==> src/rtl/seg_ctrl_pkg.sv <==
// Shared types and segment encoding for the seven-segment display arbiter.
package seg_ctrl_pkg;

    typedef enum logic [1:0] {
        IDLE  = 2'd0,
        GRANT = 2'd1,
        HOLD  = 2'd2
    } seg_arb_state_t;

    localparam int unsigned NIB_W      = 4;
    localparam int unsigned SEG_W      = 7;
    localparam int unsigned NUM_DIGITS = 4;
    localparam int unsigned FRAME_W    = NIB_W * NUM_DIGITS;

    localparam logic REQ_A = 1'b0;
    localparam logic REQ_B = 1'b1;

    // Active-high segments, bit0=a .. bit6=g, indexed by hex nibble.
    localparam logic [SEG_W-1:0] HEX_SEG [16] = '{
        7'h3F, 7'h06, 7'h5B, 7'h4F, 7'h66, 7'h6D, 7'h7D, 7'h07,
        7'h7F, 7'h6F, 7'h77, 7'h7C, 7'h39, 7'h5E, 7'h79, 7'h71
    };

    function automatic logic [SEG_W-1:0] hex_to_seg(input logic [NIB_W-1:0] nibble);
        return HEX_SEG[nibble];
    endfunction

endpackage

==> src/rtl/hex7seg_decoder.sv <==
// Combinational hex nibble to active-high seven-segment pattern.
module hex7seg_decoder
    import seg_ctrl_pkg::*;
(
    input  logic [3:0] i_nibble,
    output logic [6:0] o_seg_c
);

    assign o_seg_c = hex_to_seg(i_nibble);

endmodule

==> src/rtl/seg_display_arbiter.sv <==
// Round-robin arbiter granting two requesters ownership of a four-digit display,
// latching the decoded frame and holding ownership for a minimum dwell time.
module seg_display_arbiter
    import seg_ctrl_pkg::*;
#(
    parameter int unsigned HOLD_W      = 20,
    parameter int unsigned HOLD_CYCLES = 1_000_000
) (
    input  logic        clk,
    input  logic        rst_n,
    input  logic        a_req,
    input  logic [15:0] a_data,
    input  logic [3:0]  a_blank,
    output logic        a_ack,
    input  logic        b_req,
    input  logic [15:0] b_data,
    input  logic [3:0]  b_blank,
    output logic        b_ack,
    output logic [6:0]  digit0_segments,
    output logic [6:0]  digit1_segments,
    output logic [6:0]  digit2_segments,
    output logic [6:0]  digit3_segments,
    output logic        owner,
    output logic        busy
);

    localparam logic [HOLD_W-1:0] HOLD_LOAD = HOLD_W'(HOLD_CYCLES - 1);

    seg_arb_state_t     r_state;
    logic               r_win;
    logic               r_last_grant;
    logic               r_owner;
    logic               r_a_ack;
    logic               r_b_ack;
    logic               r_busy;
    logic [HOLD_W-1:0]  r_cnt;
    logic [SEG_W-1:0]   r_seg [NUM_DIGITS];

    logic [FRAME_W-1:0]    w_win_data;
    logic [NUM_DIGITS-1:0] w_win_blank;
    logic [SEG_W-1:0]      w_seg [NUM_DIGITS];
    logic                  w_idle_win;
    logic                  w_owner_req;

    assign w_win_data  = (r_win == REQ_B) ? b_data  : a_data;
    assign w_win_blank = (r_win == REQ_B) ? b_blank : a_blank;
    // On a tie the requester not granted last wins.
    assign w_idle_win  = (a_req && b_req) ? ~r_last_grant : b_req;
    assign w_owner_req = (r_owner == REQ_B) ? b_req : a_req;

    for (genvar gi = 0; gi < NUM_DIGITS; gi++) begin : g_dec
        hex7seg_decoder u_dec (
            .i_nibble (w_win_data[gi*NIB_W +: NIB_W]),
            .o_seg_c  (w_seg[gi])
        );
    end

    always_ff @(posedge clk or negedge rst_n) begin
        if (!rst_n) begin
            r_state      <= IDLE;
            r_win        <= REQ_A;
            r_last_grant <= REQ_B;
            r_owner      <= REQ_A;
            r_a_ack      <= 1'b0;
            r_b_ack      <= 1'b0;
            r_busy       <= 1'b0;
            r_cnt        <= '0;
            for (int i = 0; i < NUM_DIGITS; i++) begin
                r_seg[i] <= '0;
            end
        end else begin
            case (r_state)
                IDLE: begin
                    if (a_req || b_req) begin
                        r_state <= GRANT;
                        r_win   <= w_idle_win;
                        r_a_ack <= (w_idle_win == REQ_A);
                        r_b_ack <= (w_idle_win == REQ_B);
                        r_busy  <= 1'b1;
                    end
                end
                GRANT: begin
                    r_a_ack      <= 1'b0;
                    r_b_ack      <= 1'b0;
                    r_owner      <= r_win;
                    r_last_grant <= r_win;
                    r_cnt        <= HOLD_LOAD;
                    r_state      <= HOLD;
                    for (int i = 0; i < NUM_DIGITS; i++) begin
                        r_seg[i] <= w_win_blank[i] ? '0 : w_seg[i];
                    end
                end
                HOLD: begin
                    if (r_cnt == '0) begin
                        r_state <= IDLE;
                        r_busy  <= 1'b0;
                    end else if (w_owner_req) begin
                        // Owner refresh restarts the dwell; the other side keeps waiting.
                        r_state <= GRANT;
                        r_win   <= r_owner;
                        r_a_ack <= (r_owner == REQ_A);
                        r_b_ack <= (r_owner == REQ_B);
                    end else begin
                        r_cnt <= r_cnt - HOLD_W'(1);
                    end
                end
                default: begin
                    r_state <= IDLE;
                    r_busy  <= 1'b0;
                end
            endcase
        end
    end

    assign a_ack           = r_a_ack;
    assign b_ack           = r_b_ack;
    assign owner           = r_owner;
    assign busy            = r_busy;
    assign digit0_segments = r_seg[0];
    assign digit1_segments = r_seg[1];
    assign digit2_segments = r_seg[2];
    assign digit3_segments = r_seg[3];

endmodule

==> config.mk <==
export PLATFORM = asap7
export DESIGN_NAME = seg_display_arbiter
export DESIGN_NICKNAME = d
export VERILOG_FILES = /design/src/rtl/seg_ctrl_pkg.sv /design/src/rtl/hex7seg_decoder.sv /design/src/rtl/seg_display_arbiter.sv
export SDC_FILE = /design/constraint.sdc
export NUM_CORES = 1
export LEC_CHECK = 0
export BUFFER_PORTS_ARGS = -buffer_cell BUFx2_ASAP7_75t_R
export CAP_MARGIN = 25
export CORE_AREA = 1 1 12 12.2
export CORNER = BC
export CTS_CLUSTER_SIZE = 20
export DETAILED_ROUTE_END_ITERATION = 10
export DIE_AREA = 0 0 13 13.2
export HOLD_SLACK_MARGIN = 2.0
export PLACE_DENSITY = 0.75
export SYNTH_ARGS = -nofsm -noshare
export SYNTH_HDL_FRONTEND = slang
export SYNTH_HIERARCHICAL = 1
export SYNTH_MINIMUM_KEEP_SIZE = 0
export SYNTH_SLANG_ARGS = --single-unit
==> constraint.sdc <==
# times in ps, capacitances in fF
create_clock -name clk -period 260 [get_ports clk]
set_input_delay 52 -clock clk [delete_from_list [all_inputs] [get_ports clk]]
set_output_delay 52 -clock clk [all_outputs]
set_load 2 [all_outputs]
==> results.txt, run 1 <==
Via/cell ratio - 6.93
Total Nets Final - 618
Number of buffers inserted by hold repair at cts - 0
Overall power consumption - 2.01 mW
CTS H-Tree Depth - 2
Required time reported for the critical path endpoint - 302 ps
Num CTS Buffers - 5
Post-detail-place hpwl - 881 um
Antenna Nets Post-Route - 0
Tot GR Track Use - 0.0806
Slew headroom - 0.648
Fillers - 633
Number of global-route vias before repair - 4108
Post-CTS resize count - 0
Largest net degree at the start of global routing - 33
Most used DFF post-synth - DFFASRHQNx1_ASAP7_75t_R
Total via count in the routed design - 4549
Share of layout cells above drive strength 1 - 0.369
Synthesized flop and latch total - 56
CP max stage cell - DFFASRHQNx1_ASAP7_75t_R
Detailed-route DRC error count - 0
Startpoint kind of the worst setup timing path - register
Number of DRC markers after the initial detailed-route iteration - 87
Clock buffer depth - 2
I/O pin cnt - 76
TritonCTS clock tree - built
Placed inst area - 67.5 um2
Final Hold Fails - 0
Sequential share of the synthesized area - 0.362
Arrival time at the worst endpoint - 281 ps
Worst Setup End Kind - register
Final period util - 0.920
Wire length reported by the detailed router - 1130 um
Die X-Extent - 13 um
Most frequent standard cell in the layout excluding fill and tap cells - BUFx2_ASAP7_75t_R
Synth Cell Area - 58.6 um2
Worst min path class - input port to async pin
Fin Hold WS - 22.8 ps
Critical path's largest stage delay - 54 ps
Critical path start-end classification - register to register
Sum Neg Setup Slack - 0 ps
Fraction of synthesis flops using an asynchronous set or reset pin - 1.00
Worst vdd ir - 10.7 mV
Mean cell area of the mapped netlist - 0.132 um2
Max FO, Critical Path - 22
Least setup slack across all paths after layout - 20.9 ps
Source-to-sink clock delay at the later pin of the worst-skew pair - 45 ps
Leak Pwr - 35.6 nW
Height of the die - 13.2 um
Non-filler instance count after layout - 656
Leftover overflow at the end of global routing - 0
Die footprint - 172 um2
Cell-by-cell listing of the critical path - AND4x1, AND5x1, AO211x2, AND2x4, INVx3, OA211x2
Most frequent cells in the layout - BUFx2_ASAP7_75t_R (75), INVx1_ASAP7_75t_R (61), DFFASRHQNx1_ASAP7_75t_R (56), TIEHIx1_ASAP7_75t_R (56), AO21x1_ASAP7_75t_R (39)
First-pass iteration count of the detailed router - 3
Final count of negative-setup-slack endpoints - 0
Max Clock Skew - 3.90 ps
Routed length on M3 - 582 um
Number of buffer cells added on primary ports - 75
Cell family with most CP delay - simple AND/OR/NAND/NOR gates
Final GP Congestion - 0.551
DRT M2 WL - 411 um
Initial standard-cell utilization of the core - 0.483
Dpl ws - 25.1 ps
Worst-margin pin slew - 113 ps
RSZ-0062 raised after global routing - no
Run status - finished, final reports clean
Wire length per cell - 1.72 um
Unique masters post-synth - 43
Number of buffer and inverter instances along the worst setup path - 1
Total core area - 121 um2
Number of setup buffers added after CTS - 0
Clock transition time at the flip-flop clock pins of the worst setup and hold paths - 22 ps
Core Rows - 41
PD cells - 29400 nW/um2
CTS Sinks - 56
Cells after DPL - 649
Library cell used as clock root buffer - BUFx4_ASAP7_75t_R
Number of maximum-capacitance constraint violations - 0
Cell area after layout - 68.1 um2
Highest clock rate - 4.18 GHz
Routed M4 length - 95 um
Final Max Slew Viols - 0
ANT cells - 0
End-of-flow core utilization - 0.562
Wire length of the first global-routing pass - 1870 um
Fin crit period - 239 ps
Synthesized netlist cell count - 444
Relative area change from synthesis to final layout - 16.3%
Yosys synthesis warning count - 36
[worst reg2reg max path: stages (launching register included)]
cell and delay, ps:
DFFASRHQNx1_ASAP7_75t_R 54, AND4x1_ASAP7_75t_R 35, AND5x1_ASAP7_75t_R 39, AO211x2_ASAP7_75t_R 51
AND2x4_ASAP7_75t_R 27, INVx3_ASAP7_75t_R 9, OA211x2_ASAP7_75t_R 23
[kinds of logic (layout without fill, tap and decap cells)]
logic type,after synthesis,count (layout),synth area share
adders and majority gates,4,4,0.00896
other,1,56,0.000746
xor gates and xnor gates,6,6,0.0164
DFF,56,56,0.362
AOI/OAI and AO/OA,148,148,0.285
and+or+nand+nor,125,125,0.207
buffers and inverters,104,179,0.119
[sequential cells by signal (all words and copies together) (netlist names)]
name and count:
busy 1, r_state 2, r_cnt 20, digit1_segments 7, a_ack 1, owner 1, digit3_segments 7, r_last_grant 1
digit0_segments 7, b_ack 1, r_win 1, digit2_segments 7
[synthesized netlist by cell type (2+ instances only)]
| master | count | area (um2) |
|---|---|---|
| AND3x1_ASAP7_75t_R | 17 | 1.49 |
| NOR2x1_ASAP7_75t_R | 7 | 0.612 |
| OA22x2_ASAP7_75t_R | 2 | 0.292 |
| AND4x2_ASAP7_75t_R | 2 | 0.233 |
| BUFx2_ASAP7_75t_R | 12 | 0.875 |
| INVx2_ASAP7_75t_R | 10 | 0.583 |
| DFFASRHQNx1_ASAP7_75t_R | 56 | 21.2 |
| MAJx2_ASAP7_75t_R | 4 | 0.525 |
| BUFx3_ASAP7_75t_R | 2 | 0.175 |
| BUFx6f_ASAP7_75t_R | 15 | 2.19 |
| AND2x2_ASAP7_75t_R | 21 | 1.84 |
| OR4x1_ASAP7_75t_R | 13 | 1.33 |
| AOI21x1_ASAP7_75t_R | 18 | 2.10 |
| OR3x2_ASAP7_75t_R | 3 | 0.306 |
| INVx3_ASAP7_75t_R | 2 | 0.146 |
| NAND2x1_ASAP7_75t_R | 17 | 1.49 |
| AO22x1_ASAP7_75t_R | 29 | 3.81 |
| OA21x2_ASAP7_75t_R | 19 | 1.94 |
| INVx1_ASAP7_75t_R | 61 | 2.67 |
| AND5x1_ASAP7_75t_R | 2 | 0.233 |
| OA211x2_ASAP7_75t_R | 28 | 3.27 |
| OR2x6_ASAP7_75t_R | 2 | 0.350 |
| OR2x2_ASAP7_75t_R | 2 | 0.175 |
| OAI22x1_ASAP7_75t_R | 5 | 0.729 |
| XOR2x2_ASAP7_75t_R | 5 | 0.802 |
| OR3x1_ASAP7_75t_R | 23 | 2.01 |
| NAND3x1_ASAP7_75t_R | 3 | 0.481 |
| AO21x1_ASAP7_75t_R | 39 | 3.41 |
| OAI21x1_ASAP7_75t_R | 3 | 0.350 |
| AND4x1_ASAP7_75t_R | 8 | 0.816 |
| OR4x2_ASAP7_75t_R | 2 | 0.233 |
[power by group]
group          leakage [nW]  internal [mW]  switching (mW)
clock                 0.478         0.0510           0.101
sequential             6.44          0.440          0.0540
combinational          28.6          0.642           0.717
[layout make-up]
| type | instances | area (um2) | area share |
|---|---|---|---|
| multi-input cells | 283 | 30.3 | 0.445 |
| flip-flops and latches | 56 | 21.2 | 0.312 |
| repair buffers | 98 | 7.60 | 0.111 |
| inverters | 74 | 3.48 | 0.0511 |
| tie cells | 56 | 2.45 | 0.0359 |
| well taps | 82 | 2.39 | 0.0351 |
| clock buffers | 5 | 0.510 | 0.00749 |
| clock inverters | 2 | 0.146 | 0.00214 |
[metal layers]
metal / up-vias / share of wire / track usage
M7: - / 0 / 0
M3: 259 / 0.52 / 0.168
M4: 44 / 0.084 / 0.0233
M2: 2486 / 0.36 / 0.177
M6: 0 / 0 / 0
M5: 0 / 0.035 / 0.0250
M1: 1760 / - / -
[path summary, 6_finish.rpt]
kind | start | to | slack (ps) | cells past startpoint
worst max-delay path | r_cnt[14]$_DFFE_PN0P_ | r_cnt[17]$_DFFE_PN0P_ | 21 | 6
worst max register to register | r_cnt[14]$_DFFE_PN0P_ | r_cnt[17]$_DFFE_PN0P_ | 21 | 6
max in group asynchronous | rst_n | digit1_segments[4]$_DFFE_PN0P_ | 176 | 2
worst min register to register | r_cnt[19]$_DFFE_PN0P_ | r_cnt[19]$_DFFE_PN0P_ | 38 | 1
worst min-delay path | rst_n | r_cnt[12]$_DFFE_PN0P_ | 23 | 1
min in group clk | r_cnt[19]$_DFFE_PN0P_ | r_cnt[19]$_DFFE_PN0P_ | 38 | 1
Power figures use the tool's default switching activity.
==> run 2: changes to the inputs <==
PLACE_DENSITY = 0.72   (was 0.75)
clock period = 305 ps   (was 260 ps; I/O delays follow)
==> run 2 against run 1 <==
Effect of this change: first-iteration DRC count up 3.4%; combinational power down 17%; critical path depth unchanged; final area down 1.2%; fmax down 7.6%; via count down 2.1%; highest routed layer unchanged; final cell count down 1.8%; utilization down 0.70 points; wire length up 1.1%.
==> results.txt, run 2 (same netlist as run 1, synthesis figures left out) <==
Wire length reported by the detailed router - 1140 um (was 1130 um)
DRT M2 WL - 417 um (was 411 um)
Cell family with most CP delay - simple AND/OR/NAND/NOR gates (unchanged)
FF/Latch Area - 21.2 um2 (unchanged)
Highest clock rate - 3.86 GHz (was 4.18 GHz)
Height of the die - 13.2 um (unchanged)
First-pass iteration count of the detailed router - 3 (unchanged)
Die X-Extent - 13 um (unchanged)
Number of buffers inserted by hold repair at cts - 0 (unchanged)
TritonCTS clock tree - built (unchanged)
Cell area after layout - 67.3 um2 (was 68.1 um2)
Final Max Slew Viols - 0 (unchanged)
Via/cell ratio - 6.91 (was 6.93)
Total via count in the routed design - 4453 (was 4549)
PD cells - 25400 nW/um2 (was 29400 nW/um2)
CTS H-Tree Depth - 2 (unchanged)
Cell-by-cell listing of the critical path - AND3x1, AND5x2, AO211x2, AND2x4, INVx3, OA211x2 (was AND4x1, AND5x1, AO211x2, AND2x4, INVx3, OA211x2)
Worst Setup End Kind - register (unchanged)
Sum Neg Setup Slack - 0 ps (unchanged)
R2r setup slk - 46 ps (was 21 ps)
Library cell used as clock root buffer - BUFx4_ASAP7_75t_R (unchanged)
Worst min path class - input port to async pin (unchanged)
ANT cells - 0 (unchanged)
Final period util - 0.849 (was 0.920)
Arrival time at the worst endpoint - 300 ps (was 281 ps)
Wire length of the first global-routing pass - 1900 um (was 1870 um)
Post-detail-place hpwl - 866 um (was 881 um)
Register bank with the most flops - r_cnt (unchanged)
Clock buffer depth - 2 (unchanged)
Max Clock Skew - 3.29 ps (was 3.90 ps)
Number of DRC markers after the initial detailed-route iteration - 90 (was 87)
Largest net degree at the start of global routing - 37 (was 33)
Die footprint - 172 um2 (unchanged)
Tot GR Track Use - 0.0828 (was 0.0806)
Total Nets Final - 605 (was 618)
Wire length per cell - 1.77 um (was 1.72 um)
Power share of the combinational group - 0.658 (was 0.678)
Max FO, Critical Path - 22 (unchanged)
Largest register FFs - 20 (unchanged)
Critical path start-end classification - register to register (unchanged)
Final count of negative-setup-slack endpoints - 0 (unchanged)
Leftover overflow at the end of global routing - 0 (unchanged)
Routed length on M3 - 591 um (was 582 um)
Number of buffer and inverter instances along the worst setup path - 1 (unchanged)
Relative area change from synthesis to final layout - 14.9% (was 16.3%)
End-of-flow core utilization - 0.555 (was 0.562)
Antenna Nets Post-Route - 0 (unchanged)
Post-CTS resize count - 0 (unchanged)
Worst vdd ir - 10.5 mV (was 10.7 mV)
Initial standard-cell utilization of the core - 0.483 (unchanged)
Fin crit period - 259 ps (was 239 ps)
Routed M4 length - 94 um (was 95 um)
Capture instance of the worst register-to-register path - r_cnt[18]$_DFFE_PN0P_ (was r_cnt[17]$_DFFE_PN0P_)
Worst-margin pin slew - 131 ps (was 113 ps)
CTS Sinks - 56 (unchanged)
Detailed-route DRC error count - 0 (unchanged)
Leak Pwr - 34.7 nW (was 35.6 nW)
Clock transition time at the flip-flop clock pins of the worst setup and hold paths - 23 ps (was 22 ps)
Core Rows - 41 (unchanged)
Most frequent standard cell in the layout excluding fill and tap cells - BUFx2_ASAP7_75t_R (unchanged)
Number of global-route vias before repair - 4139 (was 4108)
Source-to-sink clock delay at the later pin of the worst-skew pair - 45 ps (about the same)
I/O pin cnt - 76 (unchanged)
Non-filler instance count after layout - 644 (was 656)
Fraction of power spent switching nets - 0.434 (was 0.435)
Dpl ws - 54.8 ps (was 25.1 ps)
Flop pwr share - 0.248 (was 0.246)
Run status - finished, final reports clean (unchanged)
Critical path's largest stage delay - 60 ps (was 54 ps)
Area of combinational cells with multiple inputs - 30.3 um2 (unchanged)
Cells after DPL - 636 (was 649)
Net switching power figure - 744 uW (was 872 uW)
Clk pwr share - 0.095 (was 0.076)
Reg-to-reg critical path startpoint - r_cnt[4]$_DFFE_PN0P_ (was r_cnt[14]$_DFFE_PN0P_)
Placed inst area - 66.4 um2 (was 67.5 um2)
Slew headroom - 0.592 (was 0.648)
CP max stage cell - DFFASRHQNx1_ASAP7_75t_R (unchanged)
Final GP Congestion - 0.568 (was 0.551)
Overall power consumption - 1.71 mW (was 2.01 mW)
Startpoint kind of the worst setup timing path - register (unchanged)
Total core area - 121 um2 (unchanged)
Number of setup buffers added after CTS - 0 (unchanged)
Required time reported for the critical path endpoint - 347 ps (was 302 ps)
RSZ-0062 raised after global routing - no (unchanged)
Least setup slack across all paths after layout - 46.2 ps (was 20.9 ps)
Depth of the most critical reg-to-reg path - 6 (unchanged)
Number of maximum-capacitance constraint violations - 0 (unchanged)
Final Hold Fails - 0 (unchanged)
Fillers - 649 (was 633)
Most frequent cells in the layout - BUFx2_ASAP7_75t_R (75), INVx1_ASAP7_75t_R (61), DFFASRHQNx1_ASAP7_75t_R (56), TIEHIx1_ASAP7_75t_R (56), AO21x1_ASAP7_75t_R (39) (unchanged)
Pint - 969 uW (was 1.13 mW)
Num CTS Buffers - 5 (unchanged)
Number of buffer cells added on primary ports - 75 (unchanged)
Fin Hold WS - 33.0 ps (was 22.8 ps)
Share of layout cells above drive strength 1 - 0.356 (was 0.369)
run 2: layout make-up:
type,instances,share of cell area
clock inverter,2,0.00303
tie,56,0.0364
clock buffer,6,0.0110
inverter,74,0.0518
multi-input combinational,283,0.451
sequential,56,0.315
timing repair buffer,85,0.0960
tap,82,0.0355
run 2: routing by layer:
layer / global-route usage / vias up / share of wire
M7: 0 / - / 0
M6: 0 / 0 / 0
M5: 0.0238 / 0 / 0.034
M4: 0.0236 / 50 / 0.082
M3: 0.171 / 258 / 0.52
M2: 0.186 / 2410 / 0.37
M1: - / 1735 / -
run 2: power groups by stage:
stage                     clock (mW)  sequential, mW  combinational (mW)
after global routing           0.173           0.429                1.18
after CTS                      0.164           0.424                1.13
after detailed placement           0           0.431                1.13
final                          0.162           0.424                1.13
after floorplan                    0           0.420                1.04
after global placement             0           0.430                1.11
run 2: how the worst max path moves through the flow:
stage,cells after the start,from,endpoint
6_report,6,r_cnt[4]$_DFFE_PN0P_,r_cnt[18]$_DFFE_PN0P_
3_3_place_gp,5,r_cnt[4]$_DFFE_PN0P_,r_cnt[18]$_DFFE_PN0P_
3_5_place_dp,5,r_cnt[4]$_DFFE_PN0P_,r_cnt[18]$_DFFE_PN0P_
4_1_cts,5,r_cnt[4]$_DFFE_PN0P_,r_cnt[18]$_DFFE_PN0P_
5_1_grt,6,r_cnt[4]$_DFFE_PN0P_,r_cnt[17]$_DFFE_PN0P_
2_1_floorplan,9,r_win$_DFFE_PN0P_,digit1_segments[6]$_DFFE_PN0P_
==> run 3: changes to the inputs <==
clock period = 270 ps   (was 305 ps; I/O delays follow)
==> run 3 against run 2 <==
Effect of this change: count of clock-buffer cells in the layout decreased by 1; power increased by 12%; wire length decreased by 2.1%; clock skew increased by 1.6 ps; critical path depth decreased by 1; setup slack got worse by 25 ps; final area increased by 0.50%; via count increased by 1.0%; combinational power increased by 14%; flip-flop and latch count unchanged; first-iteration DRC count increased by 60%.
==> results.txt, run 3 (same netlist as run 1, synthesis figures left out) <==
Run status - finished, final reports clean (unchanged)
Number of setup buffers added after CTS - 0 (unchanged)
End of the critical path - r_cnt[18]$_DFFE_PN0P_ (unchanged)
CTS H-Tree Depth - 2 (unchanged)
Origin of the worst setup path - r_cnt[5]$_DFFE_PN0P_ (was r_cnt[4]$_DFFE_PN0P_)
First-pass iteration count of the detailed router - 4 (was 3)
Wire length of the first global-routing pass - 1870 um (was 1900 um)
Register bank with the most flops - r_cnt (unchanged)
Most frequent standard cell in the layout excluding fill and tap cells - BUFx2_ASAP7_75t_R (unchanged)
Number of DRC markers after the initial detailed-route iteration - 144 (was 90)
Die X-Extent - 13 um (unchanged)
TritonCTS clock tree - built (unchanged)
Depth of the most critical reg-to-reg path - 5 (was 6)
Post-detail-place hpwl - 871 um (was 866 um)
Share of layout cells above drive strength 1 - 0.364 (was 0.356)
R2r setup slk - 22 ps (was 46 ps)
Final Max Slew Viols - 0 (unchanged)
Worst-margin pin slew - 92.9 ps (was 131 ps)
Library cell used as clock root buffer - BUFx4_ASAP7_75t_R (unchanged)
Largest register FFs - 20 (unchanged)
Initial standard-cell utilization of the core - 0.483 (unchanged)
Source-to-sink clock delay at the later pin of the worst-skew pair - 47 ps (was 45 ps)
Pint - 1.08 mW (was 969 uW)
Number of buffer cells added on primary ports - 75 (unchanged)
Cell area after layout - 67.6 um2 (was 67.3 um2)
Via/cell ratio - 6.91 (about the same)
Fin crit period - 248 ps (was 259 ps)
Power share of the combinational group - 0.673 (was 0.658)
Most frequent cells in the layout - BUFx2_ASAP7_75t_R (75), INVx1_ASAP7_75t_R (61), DFFASRHQNx1_ASAP7_75t_R (56), TIEHIx1_ASAP7_75t_R (56), AO21x1_ASAP7_75t_R (39) (unchanged)
Fillers - 656 (was 649)
Fraction of power spent switching nets - 0.438 (was 0.434)
Total via count in the routed design - 4498 (was 4453)
Max FO, Critical Path - 22 (unchanged)
Detailed-route DRC error count - 0 (unchanged)
Max Clock Skew - 4.93 ps (was 3.29 ps)
Relative area change from synthesis to final layout - 15.4% (was 14.9%)
Leak Pwr - 35.0 nW (was 34.7 nW)
CTS Sinks - 56 (unchanged)
Total core area - 121 um2 (unchanged)
I/O pin cnt - 76 (unchanged)
Worst Setup End Kind - register (unchanged)
Core Rows - 41 (unchanged)
Largest net degree at the start of global routing - 24 (was 37)
Total Nets Final - 612 (was 605)
Number of buffers inserted by hold repair at cts - 0 (unchanged)
Leftover overflow at the end of global routing - 0 (unchanged)
Antenna Nets Post-Route - 0 (unchanged)
Worst min path class - input port to async pin (unchanged)
Reg-to-reg critical path startpoint - r_cnt[5]$_DFFE_PN0P_ (was r_cnt[4]$_DFFE_PN0P_)
Height of the die - 13.2 um (unchanged)
Arrival time at the worst endpoint - 281 ps (was 300 ps)
Tot GR Track Use - 0.0802 (was 0.0828)
Highest clock rate - 4.03 GHz (was 3.86 GHz)
Required time reported for the critical path endpoint - 303 ps (was 347 ps)
Number of maximum-capacitance constraint violations - 0 (unchanged)
Slew headroom - 0.710 (was 0.592)
Capture instance of the worst register-to-register path - r_cnt[18]$_DFFE_PN0P_ (unchanged)
Sum Neg Setup Slack - 0 ps (unchanged)
Worst vdd ir - 11.8 mV (was 10.5 mV)
Wire length reported by the detailed router - 1120 um (was 1140 um)
Clk pwr share - 0.083 (was 0.095)
Fin Hold WS - 14.6 ps (was 33.0 ps)
Flop pwr share - 0.245 (was 0.248)
Critical path start-end classification - register to register (unchanged)
Final count of negative-setup-slack endpoints - 0 (unchanged)
Placed inst area - 66.8 um2 (was 66.4 um2)
Die footprint - 172 um2 (unchanged)
ANT cells - 0 (unchanged)
Number of global-route vias before repair - 4176 (was 4139)
Net switching power figure - 840 uW (was 744 uW)
RSZ-0062 raised after global routing - no (unchanged)
Clock buffer depth - 2 (unchanged)
PD cells - 28400 nW/um2 (was 25400 nW/um2)
Final GP Congestion - 0.530 (was 0.568)
Overall power consumption - 1.92 mW (was 1.71 mW)
Post-CTS resize count - 0 (unchanged)
Wire length per cell - 1.72 um (was 1.77 um)
Startpoint kind of the worst setup timing path - register (unchanged)
Final period util - 0.920 (was 0.849)
Num CTS Buffers - 5 (unchanged)
Final Hold Fails - 0 (unchanged)
Clock transition time at the flip-flop clock pins of the worst setup and hold paths - 24 ps (was 23 ps)
-- run 3: cell types whose count changed in the layout (fill, tap and decap cells not counted), sizes merged --
| cell | change |
|---|---|
| BUF | +6 |
| INV | +1 |
-- run 3: worst min path at each step --
stage | end | slack, ps | cells after the start
2_1_floorplan | r_last_grant$_DFFE_PN1P_ | 28 | 0
3_3_place_gp | r_last_grant$_DFFE_PN1P_ | 39 | 1
3_5_place_dp | r_cnt[19]$_DFFE_PN0P_ | 40 | 1
4_1_cts | r_cnt[5]$_DFFE_PN0P_ | 17 | 1
5_1_grt | r_cnt[7]$_DFFE_PN0P_ | 17 | 1
6_report | r_cnt[7]$_DFFE_PN0P_ | 15 | 1
-- run 3: routing by layer --
layer | GRT usage | up-vias | wire (um)
M7 | 0 | - | 0
M6 | 0 | 0 | 0
M5 | 0.0240 | 0 | 38
M4 | 0.0233 | 45 | 103
M3 | 0.163 | 247 | 569
M2 | 0.183 | 2457 | 406
M1 | - | 1749 | -
-- run 3: area by class of cell --
type	count	area [um2]	area share
Clock inverter	3	0.277	0.00410
Tap cell	82	2.39	0.0354
Multi-Input combinational cell	283	30.3	0.449
Inverter	74	3.48	0.0515
Tie cell	56	2.45	0.0362
Clock buffer	5	0.510	0.00754
Timing Repair Buffer	92	6.95	0.103
Sequential cell	56	21.2	0.314
-- run 3: per-stage QoR --
stage	utilization	setup slack [ps]	std cells
final	0.557	21.6	651
after global routing	0.557	16.1	651
after CTS	0.557	25.1	651
after detailed placement	0.551	28.8	643
after global placement	0.551	32.8	643
after floorplan	-	12.9	499
-- run 3: power groups by stage --
stage                     sequential [mW]  combinational (mW)  clock (mW)
final                               0.470                1.29       0.159
after CTS                           0.470                1.29       0.162
after floorplan                     0.474                1.17           0
after global placement              0.477                1.28           0
after global routing                0.475                1.35       0.172
after detailed placement            0.479                1.29           0
-- run 3: worst max-delay path, stage by stage, from the launching register on --
cell	delay, ps
DFFASRHQNx1_ASAP7_75t_R	53
AND3x1_ASAP7_75t_R	31
AND5x2_ASAP7_75t_R	45
AO211x2_ASAP7_75t_R	55
OR5x1_ASAP7_75t_R	27
OA211x2_ASAP7_75t_R	20
